`src/rtl/hilo_pkg.sv`:
```
// Shared function codes and FSM state encoding for the HI/LO register block.
package hilo_pkg;

    localparam logic [5:0] MULTU = 6'b011001;
    localparam logic [5:0] MFHI  = 6'b010000;
    localparam logic [5:0] MFLO  = 6'b010010;
    localparam logic [5:0] MTHI  = 6'b010001;
    localparam logic [5:0] MTLO  = 6'b010011;

    typedef enum logic [1:0] {
        IDLE  = 2'd0,
        RUN   = 2'd1,
        LATCH = 2'd2
    } state_t;

endpackage

```
`src/rtl/hilo_register_if.sv`:
```
// Controller/multiplier-facing bus of hilo_register.
// dataIn exists only when HILO_MTHILO_EN is defined.
interface hilo_register_if #(
    parameter int WIDTH = 32
);
    logic [5:0]         Signal;
    logic [2*WIDTH-1:0] mulIn;
`ifdef HILO_MTHILO_EN
    logic [WIDTH-1:0]   dataIn;
`endif
    logic [WIDTH-1:0]   dataOut;
    logic               busy;
    logic               done;

`ifdef HILO_MTHILO_EN
    modport master (output Signal, mulIn, dataIn, input dataOut, busy, done);
    modport slave  (input Signal, mulIn, dataIn, output dataOut, busy, done);
`else
    modport master (output Signal, mulIn, input dataOut, busy, done);
    modport slave  (input Signal, mulIn, output dataOut, busy, done);
`endif

endinterface

```
`src/rtl/hilo_register_mul_iter_counter.sv`:
```
// Saturating iteration counter; terminal is high when the next increment
// reaches the limit, so the FSM can leave RUN on that same edge.
module mul_iter_counter #(
    parameter int CNT_W = 6
) (
    input  logic             clk,
    input  logic             reset,
    input  logic             enable,
    input  logic             clear,
    input  logic [CNT_W-1:0] limit,
    output logic             terminal
);

    logic [CNT_W-1:0] cnt_q;
    logic [CNT_W-1:0] cnt_d;

    always_comb begin
        cnt_d = cnt_q;
        if (clear) begin
            cnt_d = '0;
        end else if (enable && (cnt_q < limit)) begin
            cnt_d = cnt_q + 1'b1;
        end
    end

    always_ff @(posedge clk or negedge reset) begin
        if (!reset) begin
            cnt_q <= '0;
        end else begin
            cnt_q <= cnt_d;
        end
    end

    assign terminal = ({1'b0, cnt_q} + {{CNT_W{1'b0}}, 1'b1}) >= {1'b0, limit};

endmodule

```
`src/rtl/hilo_register.sv`:
```
// HI/LO product capture, MFHI/MFLO read port and multiply stall tracking.
// Optional MTHI/MTLO writes are enabled by defining HILO_MTHILO_EN.
module hilo_register
    import hilo_pkg::*;
#(
    parameter int WIDTH      = 32,
    parameter int MUL_CYCLES = 32
) (
    input  logic          clk,
    input  logic          reset,
    hilo_register_if.slave bus
);

    localparam int CNT_W = $clog2(MUL_CYCLES + 1);

    state_t           state_q, state_d;
    logic             armed_q, armed_d;
    logic [WIDTH-1:0] hi_q, hi_d;
    logic [WIDTH-1:0] lo_q, lo_d;
    logic [WIDTH-1:0] dout_q, dout_d;
    logic             busy_q, busy_d;
    logic             done_q, done_d;

    logic             is_multu;
    logic             start;
    logic             cnt_en;
    logic             cnt_clr;
    logic             cnt_term;

    assign is_multu = (bus.Signal == MULTU);
    assign start    = (state_q == IDLE) && is_multu && armed_q;

    mul_iter_counter #(
        .CNT_W (CNT_W)
    ) u_cnt (
        .clk      (clk),
        .reset    (reset),
        .enable   (cnt_en),
        .clear    (cnt_clr),
        .limit    (CNT_W'(MUL_CYCLES)),
        .terminal (cnt_term)
    );

    always_comb begin
        state_d = state_q;
        hi_d    = hi_q;
        lo_d    = lo_q;
        dout_d  = dout_q;
        cnt_en  = 1'b0;
        cnt_clr = 1'b0;

        // Re-arm on any non-MULTU code so a held MULTU cannot restart.
        armed_d = armed_q;
        if (!is_multu) begin
            armed_d = 1'b1;
        end else if (start) begin
            armed_d = 1'b0;
        end

        case (state_q)
            IDLE: begin
                if (start) begin
                    state_d = RUN;
                    cnt_en  = 1'b1;
                end else begin
                    case (bus.Signal)
                        MFHI: dout_d = hi_q;
                        MFLO: dout_d = lo_q;
`ifdef HILO_MTHILO_EN
                        MTHI: hi_d = bus.dataIn;
                        MTLO: lo_d = bus.dataIn;
`endif
                        default: ;
                    endcase
                end
            end
            RUN: begin
                if (is_multu) begin
                    cnt_en = 1'b1;
                    if (cnt_term) begin
                        state_d = LATCH;
                    end
                end else begin
                    state_d = IDLE;
                    cnt_clr = 1'b1;
                end
            end
            LATCH: begin
                state_d = IDLE;
                cnt_clr = 1'b1;
                hi_d    = bus.mulIn[2*WIDTH-1:WIDTH];
                lo_d    = bus.mulIn[WIDTH-1:0];
            end
            default: begin
                state_d = IDLE;
                cnt_clr = 1'b1;
            end
        endcase

        busy_d = (state_d != IDLE);
        done_d = (state_q == LATCH);
    end

    always_ff @(posedge clk or negedge reset) begin
        if (!reset) begin
            state_q <= IDLE;
            armed_q <= 1'b1;
            hi_q    <= '0;
            lo_q    <= '0;
            dout_q  <= '0;
            busy_q  <= 1'b0;
            done_q  <= 1'b0;
        end else begin
            state_q <= state_d;
            armed_q <= armed_d;
            hi_q    <= hi_d;
            lo_q    <= lo_d;
            dout_q  <= dout_d;
            busy_q  <= busy_d;
            done_q  <= done_d;
        end
    end

    assign bus.dataOut = dout_q;
    assign bus.busy    = busy_q;
    assign bus.done    = done_q;

endmodule

```
`src/flat_wrapper.sv`:
```
// flat-port wrapper written by rule: the top's interface ports become plain ports
module hilo_register_flat import hilo_pkg::*;
#(
    parameter int WIDTH      = 32,
    parameter int MUL_CYCLES = 32
)
  (clk, reset, bus_Signal, bus_mulIn, bus_dataOut, bus_busy, bus_done);
  hilo_register_if #(.WIDTH(WIDTH)) bus_i ();
  input  logic clk;
  input  logic reset;
  input wire logic [$bits(bus_i.Signal)-1:0] bus_Signal;
  input wire logic [$bits(bus_i.mulIn)-1:0] bus_mulIn;
  output wire logic [$bits(bus_i.dataOut)-1:0] bus_dataOut;
  output wire logic [$bits(bus_i.busy)-1:0] bus_busy;
  output wire logic [$bits(bus_i.done)-1:0] bus_done;
  assign bus_i.Signal = bus_Signal;
  assign bus_i.mulIn = bus_mulIn;
  assign bus_dataOut = bus_i.dataOut;
  assign bus_busy = bus_i.busy;
  assign bus_done = bus_i.done;
  hilo_register #(.WIDTH(WIDTH), .MUL_CYCLES(MUL_CYCLES)) u_core (.clk(clk), .reset(reset), .bus(bus_i));
endmodule
```
`config.mk`:
```
export PLATFORM = ihp-sg13g2
export DESIGN_NAME = hilo_register_flat
export DESIGN_NICKNAME = d
export VERILOG_FILES = /design/src/rtl/hilo_pkg.sv /design/src/rtl/hilo_register_if.sv /design/src/rtl/hilo_register_mul_iter_counter.sv /design/src/rtl/hilo_register.sv /design/src/flat_wrapper.sv
export SDC_FILE = /design/constraint.sdc
export NUM_CORES = 1
export LEC_CHECK = 0
export BUFFER_PORTS_ARGS = -buffer_cell sg13g2_buf_4
export CAP_MARGIN = 20
export CORE_MARGIN = 20
export CORE_UTILIZATION = 59
export CTS_BUF_LIST = sg13g2_buf_8
export CTS_CLUSTER_DIAMETER = 50
export DETAILED_ROUTE_END_ITERATION = 10
export PLACE_DENSITY = 0.95
export SYNTH_ARGS = -nofsm -noshare
export SYNTH_HDL_FRONTEND = slang
export SYNTH_SLANG_ARGS = --single-unit
export TNS_END_PERCENT = 10
```
`constraint.sdc`:
```
create_clock -name clk -period 3.5 [get_ports clk]
set_clock_uncertainty 0.15 [all_clocks]
set_input_delay 0.35 -clock clk [delete_from_list [all_inputs] [get_ports clk]]
set_output_delay 0.35 -clock clk [all_outputs]
set_load 0.1 [all_outputs]
```
## Yosys cells after proc, flatten, opt, wreduce, memory -nomap -nowiden

Index checks and enable logic that the tools add are counted.

| cells by class | value |
|---|---|
| add/subtract/negate cells | 2 |
| $mul | 0 |
| divide/modulo/power cells | 0 |
| magnitude comparators | 2 |
| eq/ne operators | 6 |
| shift operators | 0 |
| mux-type cells | 14 |
| bitwise logic cells | 1 |
| reduce and logical (&&, ||, !) cells | 8 |

Operators by type and width:

| operator | number |
|---|---|
| 32-bit case mux with 2 select lines | 1 |
| 6-bit by 5-bit == test with 1-bit output, second input constant | 3 |
| 6-bit 2-to-1 mux | 2 |
| 6-bit by 1-bit adder with 7-bit output, second input constant | 1 |
| 7-bit by 6-bit >= comparator with 1-bit output, second input constant | 1 |
| 6-bit by 1-bit adder with 6-bit output, second input constant | 1 |
| 6-bit less-than comparator, second input constant | 1 |
| 2-bit 2-to-1 mux | 3 |
| 2-bit nonzero test | 3 |
| 1-bit 2-to-1 mux | 5 |
| 1-bit case mux with 2 select lines | 2 |
| 2-bit case mux with 2 select lines | 1 |
| 1-bit logical AND | 3 |
| 3-bit AND reduction | 1 |
| 2-bit by 1-bit == test with 1-bit output, second input constant | 1 |
| 2-bit == test, second input constant | 1 |
| 2-bit zero test | 1 |
| 2-bit != test, second input constant | 1 |
| 1-bit inverter | 1 |

| word-level totals | value |
|---|---|
| register bits | 107 |
| bits in latches | 0 |
| RAM bits | 0 |
| ROM bits | 0 |
| bits of input ports | 72 |
| memories kept | 0 |

## Depth between registers and ports, before layout

Gate-level depths: netlist of the first run.

| logic depth | value |
|---|---|
| depth after elaboration | 8 |
| gate-level depth with buffers | 7 |
| depth with buffers taken out | 5 |

## Modules after synthesis

A second synthesis of the first run with hierarchy kept.

| second synthesis, totals | value |
|---|---|
| cells, all modules | 350 |
| area total of the unflattened synthesis | 8,850.6 um2 |

By module, submodules not included:

| module | times used | cells an instance | area an instance (um2) | sequential area each (um2) |
|---|---|---|---|---|
| hilo_register | 1 | 264 | 7,729.3 | 4,947.9 |
| mul_iter_counter | 1 | 86 | 1,121.3 | 293.9 |

## Worst setup path before layout of the first run

No wires, ideal clock.

| timing path | value |
|---|---|
| path kind | input port to flip-flop |
| start | input port bus_Signal[1] |
| end | register u_core.u_cnt.cnt_q[4] |
| setup time | 0.119 ns |
| arrival time | 1.231 ns |
| data required time | 3.231 ns |
| slack | 2.000 ns |
| cell stages on the path | 7 |
| buffers on the path | 2 |
| path through | buf_4 nand3b_1 or4_1 or3_1 buf_4 mux2_1 a21o_1 |

| on the way | value |
|---|---|
| cells in the longest elaborated chain, start to end | 7 |
| elaborated cells between the ends (all ways) | 11 |
| classes of those cells | eq/ne (1); mux (6); reduce/logical (4) |

Ends and longest elaborated chain:

| element | line | RTL |
|---|---|---|
| from (decl) | flat_wrapper.sv:11 | `input wire logic [$bits(bus_i.Signal)-1:0] bus_Signal;` |
| 6-bit by 5-bit == test with 1-bit output (*) | hilo_register.sv:30 | `assign is_multu = (bus.Signal == MULTU);` |
| 1-bit logical AND (2 in a row) | hilo_register.sv:31 | `assign start = (state_q == IDLE) && is_multu && armed_q;` |
| 1-bit 2-to-1 mux | hilo_register.sv:62 | `if (start) begin` |
| 1-bit case mux with 2 select lines | hilo_register.sv:60 | `case (state_q)` |
| 1-bit logical AND | hilo_register_mul_iter_counter.sv:21 | `end else if (enable && (cnt_q < limit)) begin` |
| 2-bit nonzero test (no line) | n/a |  |
| to (signal assigned) | hilo_register_mul_iter_counter.sv:30 | `cnt_q <= cnt_d;` |
| to (decl) | hilo_register_mul_iter_counter.sv:14 | `logic [CNT_W-1:0] cnt_q;` |

Mark *: on every way between the ends. The rest lies on a longest branch, timed or not.
A chain may end at the register's enable or synchronous reset.

## Worst setup path after layout of the first run

| timing path | value |
|---|---|
| start | register u_core.state_q[1] |
| end | register u_core.hi_q[9] |

| on the way | value |
|---|---|
| cells in the longest elaborated chain, start to end | 1 |

Ends and longest elaborated chain:

| element | line | RTL |
|---|---|---|
| from (decl) | hilo_register.sv:16 | `state_t state_q, state_d;` |
| from (signal assigned) | hilo_register.sv:114 | `state_q <= state_d;` |
| 2-bit == test | hilo_register.sv:60 |  |
| to (signal assigned) | hilo_register.sv:116 | `hi_q <= hi_d;` |
| to (decl) | hilo_register.sv:18 | `logic [WIDTH-1:0] hi_q, hi_d;` |

No other way between the ends.

==> results of run 1 <==
==> sequential cells by signal, summed over array words and instances, names as in the netlist <==
signal / cells
u_core.armed_q: 1
u_core.bus.busy: 1
u_core.bus.dataOut: 32
u_core.bus.done: 1
u_core.hi_q: 32
u_core.lo_q: 32
u_core.state_q: 2
u_core.u_cnt.cnt_q: 6
==> metal layers <==
metal	vias up	GRT usage (%)
Metal5	-	0
Metal4	0	0
Metal3	68	11.9
Metal2	1407	23.3
Metal1	1641	-
==> power by group through the flow <==
stage	Clock, mW	Combinational (mW)	Sequential (mW)
6_report	0.629	0.121	1.69
3_5_place_dp	0	0.120	1.70
3_3_place_gp	0	0.116	1.70
4_1_cts	0.639	0.121	1.68
2_1_floorplan	0	0.0258	1.72
5_1_grt	0.672	0.129	1.69
==> critical path: stages, from the launching register on <==
cell	delay, ns
dfrbpq_1	0.21
nor2b_1	0.16
buf_1	0.24
buf_1	0.21
buf_1	0.19
buf_1	0.20
mux2_1	0.20
==> kinds of logic (layout without fill, tap and decap cells) <==
logic type | after synthesis | after routing | share of synthesized area [%]
mux | 65 | 65 | 14.6
buf+inv | 26 | 176 | 2.44
xor+xnor | 4 | 4 | 0.717
flops | 107 | 107 | 64.7
compound gates | 69 | 69 | 7.77
simple gates | 94 | 94 | 9.83
==> worst paths after layout <==
check | startpoint | endpoint | slack [ns] | cells after the start
setup / recovery | u_core.state_q[1] | u_core.hi_q[9] | 1.81 | 6
hold / removal | u_core.bus.dataOut[14] | u_core.bus.dataOut[14] | 0.14 | 2
setup reg to reg | u_core.state_q[1] | u_core.hi_q[9] | 1.81 | 6
hold reg to reg | u_core.bus.dataOut[14] | u_core.bus.dataOut[14] | 0.14 | 2
max in group asynchronous | reset | u_core.state_q[1] | 2.04 | 6
min in group asynchronous | reset | u_core.hi_q[1] | 0.18 | 1
==> cell type report <==
class	count	area, sq um
clock buffers	17	401
clock inverters	5	27.2
fillers	490	3020
inverters	3	16.3
multi-input cells	232	2660
flip-flops and latches	107	5240
repair buffers	151	1860
==> per-stage QoR <==
step	util [%]	std cells	setup WS (ns)	area (sq um)
after detailed placement	73.9	493	1.66	9780
after global placement	73.9	493	1.74	9780
after CTS	77.2	515	1.81	10200
final	77.2	515	1.81	10200
after global routing	77.2	515	1.72	10200
after floorplan	-	365	2.00	8100
==> synth_stat cells, types with 2 or more instances <==
master	n	share of area (%)
nor2_1	9	0.81
dfrbpq_1	107	65
nor2b_1	2	0.22
a21oi_1	2	0.22
xor2_1	2	0.36
o21ai_1	66	7.4
xnor2_1	2	0.36
nand2_1	34	3.0
nand2b_1	33	3.7
buf_1	21	1.9
buf_4	2	0.36
nor3_1	3	0.34
nand3_1	3	0.34
mux2_1	65	15
inv_1	3	0.20
nor4_1	4	0.54
==> metrics.md, run 1 <==
| Metric | Value |
|---|---|
| Status | complete, but fails checks |
| Failing checks | max-fanout violations |
| Max-fanout violation count | 1 |
| Placer congestion estimate | 0.518 |
| Via count | 3,116 |
| Htree depth | 4 |
| Gr ovfl total | 0 |
| Worst ir drop on vdd | 3.79 mV |
| Worst Setup Start Kind | flop |
| WL/cell | 29.3 um |
| Core area | 13,200 sq um |
| Worst EP required | 3.46 ns |
| Post-Syn Nets | 437 |
| Worst Path Arrival | 1.64 ns |
| Drt total wl | 15,100 um |
| Fin Setup TNS | 0 ns |
| Die Y | 157 um |
| Vias/cell | 6.05 |
| Initial Utilization | 61.3% |
| Port buffer count | 105 |
| Power, Total | 2.43 mW |
| Metal4 Routed Length | 332 um |
| Die W | 157 um |
| Clock sinks | 107 |
| Yosys reg bits | 107 |
| Nets | 584 |
| Min Tclk post-route | 1.69 ns |
| Main synth FF type | dfrbpq_1 |
| DRT antenna net count | 0 |
| Post-CTS Setup Bufs | 0 |
| Power Dens Cells | 239 nW/um^2 |
| Ratio of cells with drive above 1 in the final layout | 23.7% |
| Synth Cell Area | 8100 sq um |
| Static leakage | 273 nW |
| P&R area growth vs syn | 26.0% |
| Highest routed layer | Metal4 |
| Worst-Skew Late Latency | 0.23 ns |
| Synth Warn # | 1 |
| CP endpoint kind | flop |
| DP HPWL | 12,200 um |
| CTS tree | done |
| Final Cycle Share | 48.2% |
| Tap cell count | 0 |
| WHS | 0.135 ns |
| Metal2 wire length | 8800 um |
| Worst Hold Class | flop to flop |
| Fmax | 0.593 GHz |
| Worst slew pin tran | 0.234 ns |
| RSZ-0062 raised after global routing | no |
| Vias in the first global route | 3,231 |
| Gr usage total | 8.45% |
| Sw Ratio | 14.0% |
| Max cap viols | 0 |
| Syn Inst Count | 365 |
| CTS clk-pin slew, worst paths | 0.03 ns |
| I/O Pins | 106 |
| Worst-case clock buffer depth | 2 |
| TritonCTS Buffers | 17 |
| Initial DRC count | 180 |
| Post-synthesis sequential area ratio | 64.7% |
| Largest net degree at the start of global routing | 17 |
| Most frequent cells in the layout | dfrbpq_1 (107), buf_4 (105), o21ai_1 (66), mux2_1 (65), buf_1 (46) |
| Row Count | 30 |
| Die area | 24,700 sq um |
| First-pass GRT wire length | 22,900 um |
| Pint | 2.09 mW |
| Unique masters post-synth | 23 |
| CTS root buf | buf_8 |
| Drc violations | 0 |
| Initial antenna violation count | 0 |
| Mean Syn Cell Area | 22.2 sq um |
| Slew headroom | 90.7% |
| Wire length on Metal3 | 5940 um |
| Post-cts resize count | 0 |
| Final hold vios | 0 |
| Setup violations, final | 0 |
| Detailed Routing Iterations Pass 1 | 5 |
| Most common cell after layout, fill and taps aside | dfrbpq_1 |
| Crit path kind | flop to flop |
| Max-slew violations | 0 |
| Cts hold-fix bufs | 0 |
| Flop pwr share | 69.2% |
| Combinational power share | 4.9% |
| ANT cells | 0 |
| Critical path fanouts, max | 8 |
| Clock power frac | 25.8% |
| Switching power | 0.342 mW |
No activity file was read; power rests on OpenSTA's default activity.
==> run 2: changes to the inputs <==
--- a/config.mk
+++ b/config.mk
@@ -5,14 +5,15 @@
 export SDC_FILE = /design/constraint.sdc
 export NUM_CORES = 1
 export LEC_CHECK = 0
+export ABC_AREA = 1
 export BUFFER_PORTS_ARGS = -buffer_cell sg13g2_buf_4
 export CAP_MARGIN = 20
 export CORE_MARGIN = 20
-export CORE_UTILIZATION = 59
+export CORE_UTILIZATION = 56
 export CTS_BUF_LIST = sg13g2_buf_8
 export CTS_CLUSTER_DIAMETER = 50
 export DETAILED_ROUTE_END_ITERATION = 10
-export PLACE_DENSITY = 0.95
+export PLACE_DENSITY = 0.91
 export SYNTH_ARGS = -nofsm -noshare
 export SYNTH_HDL_FRONTEND = slang
 export SYNTH_SLANG_ARGS = --single-unit
==> constraint.sdc (replaced) <==
create_clock -name clk -period 1.6 [get_ports clk]
set_clock_uncertainty 0.15 [all_clocks]
set_input_delay 0.16 -clock clk [delete_from_list [all_inputs] [get_ports clk]]
set_output_delay 0.16 -clock clk [all_outputs]
set_load 0.1 [all_outputs]
==> metrics.md, run 2 <==
| Metric | Value |
|---|---|
| Main synth FF type | dfrbpq_1 |
| Worst Path Arrival | 1.34 ns (-0.30 ns) |
| Detailed Routing Iterations Pass 1 | 4 (-1) |
| RSZ-0062 raised after global routing | no |
| Final Cycle Share | 87.6% (+39 points) |
| Fmax | 0.713 GHz (+20%) |
| Worst slew pin tran | 0.249 ns (+0.0154 ns) |
| Core area | 15,100 sq um (+14%) |
| Top post-synthesis cells by count | nand2_1 (203), dfrbpq_1 (107), inv_1 (75) |
| Failing checks | max-fanout violations |
| Worst Setup SP | u_core.state_q[1] |
| WL/cell | 25.0 um (-15%) |
| Worst-Skew Late Latency | 0.23 ns (about the same) |
| Main combinational cell family by area after synthesis | simple AND/OR/NAND/NOR gates |
| Initial DRC count | 239 (+33%) |
| Mux cell area share after synthesis | 0% (-15 points) |
| Drt total wl | 19,700 um (+31%) |
| Xor and xnor fraction of the mapped netlist area | 0.495% (-0.22 points) |
| Fill count | 552 (+13%) |
| Post-cts resize count | 0 (unchanged) |
| Crit path kind | flop to flop |
| Post-synthesis sequential area ratio | 59.6% (-5.1 points) |
| Metal2 wire length | 11,400 um (+29%) |
| Core Util, Final | 80.2% (+3.1 points) |
| Fin Setup TNS | 0 ns (unchanged) |
| Nets | 856 (+47%) |
| Vias in the first global route | 4,464 (+38%) |
| Mean Syn Cell Area | 16.1 sq um (-28%) |
| Initial antenna violation count | 0 (unchanged) |
| Slew headroom | 90.1% (-0.61 points) |
| Max-slew violations | 0 (unchanged) |
| Count leader, synth | nand2_1 |
| Post-Syn Nets | 619 (+42%) |
| Worst r2r src | u_core.state_q[1] |
| Yosys reg bits | 107 (unchanged) |
| Status | complete, but fails checks |
| Htree depth | 4 (unchanged) |
| Hold depth | 4 (+2) |
| DP HPWL | 13,700 um (+12%) |
| Power Dens Cells | 531 nW/um^2 (+120%) |
| Via count | 4,319 (+39%) |
| First-pass GRT wire length | 30,700 um (+34%) |
| Gr usage total | 10.0% (+1.6 points) |
| Max-fanout violation count | 1 (unchanged) |
| Tap cell count | 0 (unchanged) |
| Port buffer count | 105 (unchanged) |
| Post-synthesis compound-gate area fraction | 12.6% (+4.9 points) |
| Worst EP required | 1.54 ns (-1.92 ns) |
| Most common cell after layout, fill and taps aside | nand2_1 |
| Die area | 27,300 sq um (+11%) |
| Static leakage | 301 nW (+10%) |
| Dpl cell area | 10,600 sq um (+8.8%) |
| Dominant cell type by area after synthesis | dfrbpq_1 |
| CTS clk-pin slew, worst paths | 0.04 ns (about the same) |
| Row Count | 32 (+6.7%) |
| DRT antenna net count | 0 (unchanged) |
| Worst Setup Start Kind | flop |
| CTS tree | done |
| Clock sinks | 107 (unchanged) |
| Metal4 Routed Length | 723 um (+120%) |
| Area contributors post-synth | dfrbpq_1 (60%), nand2_1 (17%), o21ai_1 (6.8%) |
| Simple logic cell fraction of the synthesized area | 19.4% (+9.6 points) |
| Highest routed layer | Metal4 |
| Max cap viols | 0 (unchanged) |
| TritonCTS Buffers | 17 (unchanged) |
| I/O Pins | 106 (unchanged) |
| Largest net degree at the start of global routing | 17 (unchanged) |
| Syn Inst Count | 547 (+50%) |
| HP Start | bus_Signal[5] |
| Wire length on Metal3 | 7610 um (+28%) |
| ANT cells | 0 (unchanged) |
| Final hold vios | 0 (unchanged) |
| Synth Cell Area | 8800 sq um (+8.6%) |
| Worst ir drop on vdd | 8.56 mV (+130%) |
| Synth top area share | 59.6% (-5.1 points) |
| Worst Hold Class | input pin to flop |
| Critical path fanouts, max | 8 (unchanged) |
| Vias/cell | 5.49 (-9.3%) |
| Min Tclk post-route | 1.40 ns (-0.284 ns) |
| CP endpoint kind | flop |
| Gr ovfl total | 0 (unchanged) |
| Finished Cell Area | 12,100 sq um (+19%) |
| P&R area growth vs syn | 37.7% |
| Setup violations, final | 0 (unchanged) |
| Worst-case clock buffer depth | 2 (unchanged) |
| Die W | 165 um (+5.2%) |
| Unique masters post-synth | 22 (-4.3%) |
| Ratio of cells with drive above 1 in the final layout | 20.8% (-2.9 points) |
| Placer congestion estimate | 0.529 (+2.2%) |
| Synth Warn # | 1 (unchanged) |
| Most frequent cells in the layout | nand2_1 (203), buf_4 (108), dfrbpq_1 (107), inv_1 (80), buf_1 (69) |
| Drc violations | 0 (unchanged) |
| Die Y | 165 um (+5.2%) |
| R2r worst-path depth | 7 (+1) |
| Initial Utilization | 58.3% (-3.0 points) |
| CTS root buf | buf_8 |
-- run 2: cell types whose count changed in the layout (fill, tap and decap cells not counted), moves of 6 or more --
cell | before | now
buf_1 | 46 | 69
nand3_1 | 3 | 9
a21oi_2 | 0 | 30
nand2_1 | 34 | 203
inv_1 | 8 | 80
buf_2 | 0 | 6
mux2_1 | 65 | 0
dlygate4sd3_1 | 0 | 64
nand2b_1 | 33 | 0
-- run 2: final cells by class --
| type | instances | area (sq um) | share of cell area, % |
|---|---|---|---|
| clock buffers | 17 | 401 | 3.31 |
| clock inverters | 5 | 27.2 | 0.225 |
| inverters | 75 | 408 | 3.37 |
| multi-input cells | 336 | 2860 | 23.7 |
| flip-flops and latches | 107 | 5240 | 43.3 |
| repair buffers | 247 | 3170 | 26.2 |
-- run 2: what timing repair did --
| action | CTS | global route |
|---|---|---|
| endpoints found under the setup margin | 0 | 0 |
| endpoints found under the hold margin | 64 | 0 |
| hold buffers | 64 | 0 |
| setup buffers | 0 | 0 |
-- run 2: metal layers --
| metal | vias up | global-route usage (%) |
|---|---|---|
| Metal1 | 2265 | - |
| Metal2 | 1944 | 28.2 |
| Metal3 | 110 | 13.5 |
| Metal4 | 0 | 0.202 |
| Metal5 | - | 0 |
-- run 2: metrics by stage --
step | hold slack, ns | cells | power, mW | setup slack (ns)
after CTS | 0.0151 | 787 | 6.43 | 0.230
after floorplan | 0.107 | 547 | 4.49 | 0.594
after global placement | 0.130 | 701 | 4.92 | 0.271
after global routing | 0.0147 | 787 | 6.60 | 0.118
final | 0.0294 | 787 | 6.42 | 0.198
after detailed placement | 0.142 | 701 | 4.94 | 0.215
-- run 2: logic make-up (layout without fill, tap and decap cells) --
kind of cell / Yosys count / count (layout)
AND/OR/NAND/NOR: 229 / 229
flip-flops: 107 / 107
AO/OA/AOI/OAI: 104 / 104
buffers and inverters: 104 / 344
XOR/XNOR: 3 / 3
-- run 2: where the power goes --
part	internal (mW)	total (mW)	switching, mW
Clock	0.784	1.40	0.618
Combinational	0.427	1.28	0.849
Sequential	3.65	3.75	0.0972
-- run 2: path summary, 6_finish.rpt --
path,endpoint,slack (ns)
worst max-delay path,u_core.lo_q[16],0.20
worst min-delay path,u_core.armed_q,0.03
worst max register to register,u_core.lo_q[16],0.20
worst min register to register,u_core.bus.dataOut[21],0.15
max in group asynchronous,u_core.bus.dataOut[16],0.81
min in group asynchronous,u_core.lo_q[5],0.16
-- run 2: worst max-delay path, cell delays in order (launching register included) --
cell and delay, ns:
dfrbpq_1 0.21, inv_1 0.05, nor2_1 0.20, buf_2 0.20, buf_4 0.15, buf_1 0.15, nand2_1 0.09, o21ai_1 0.06
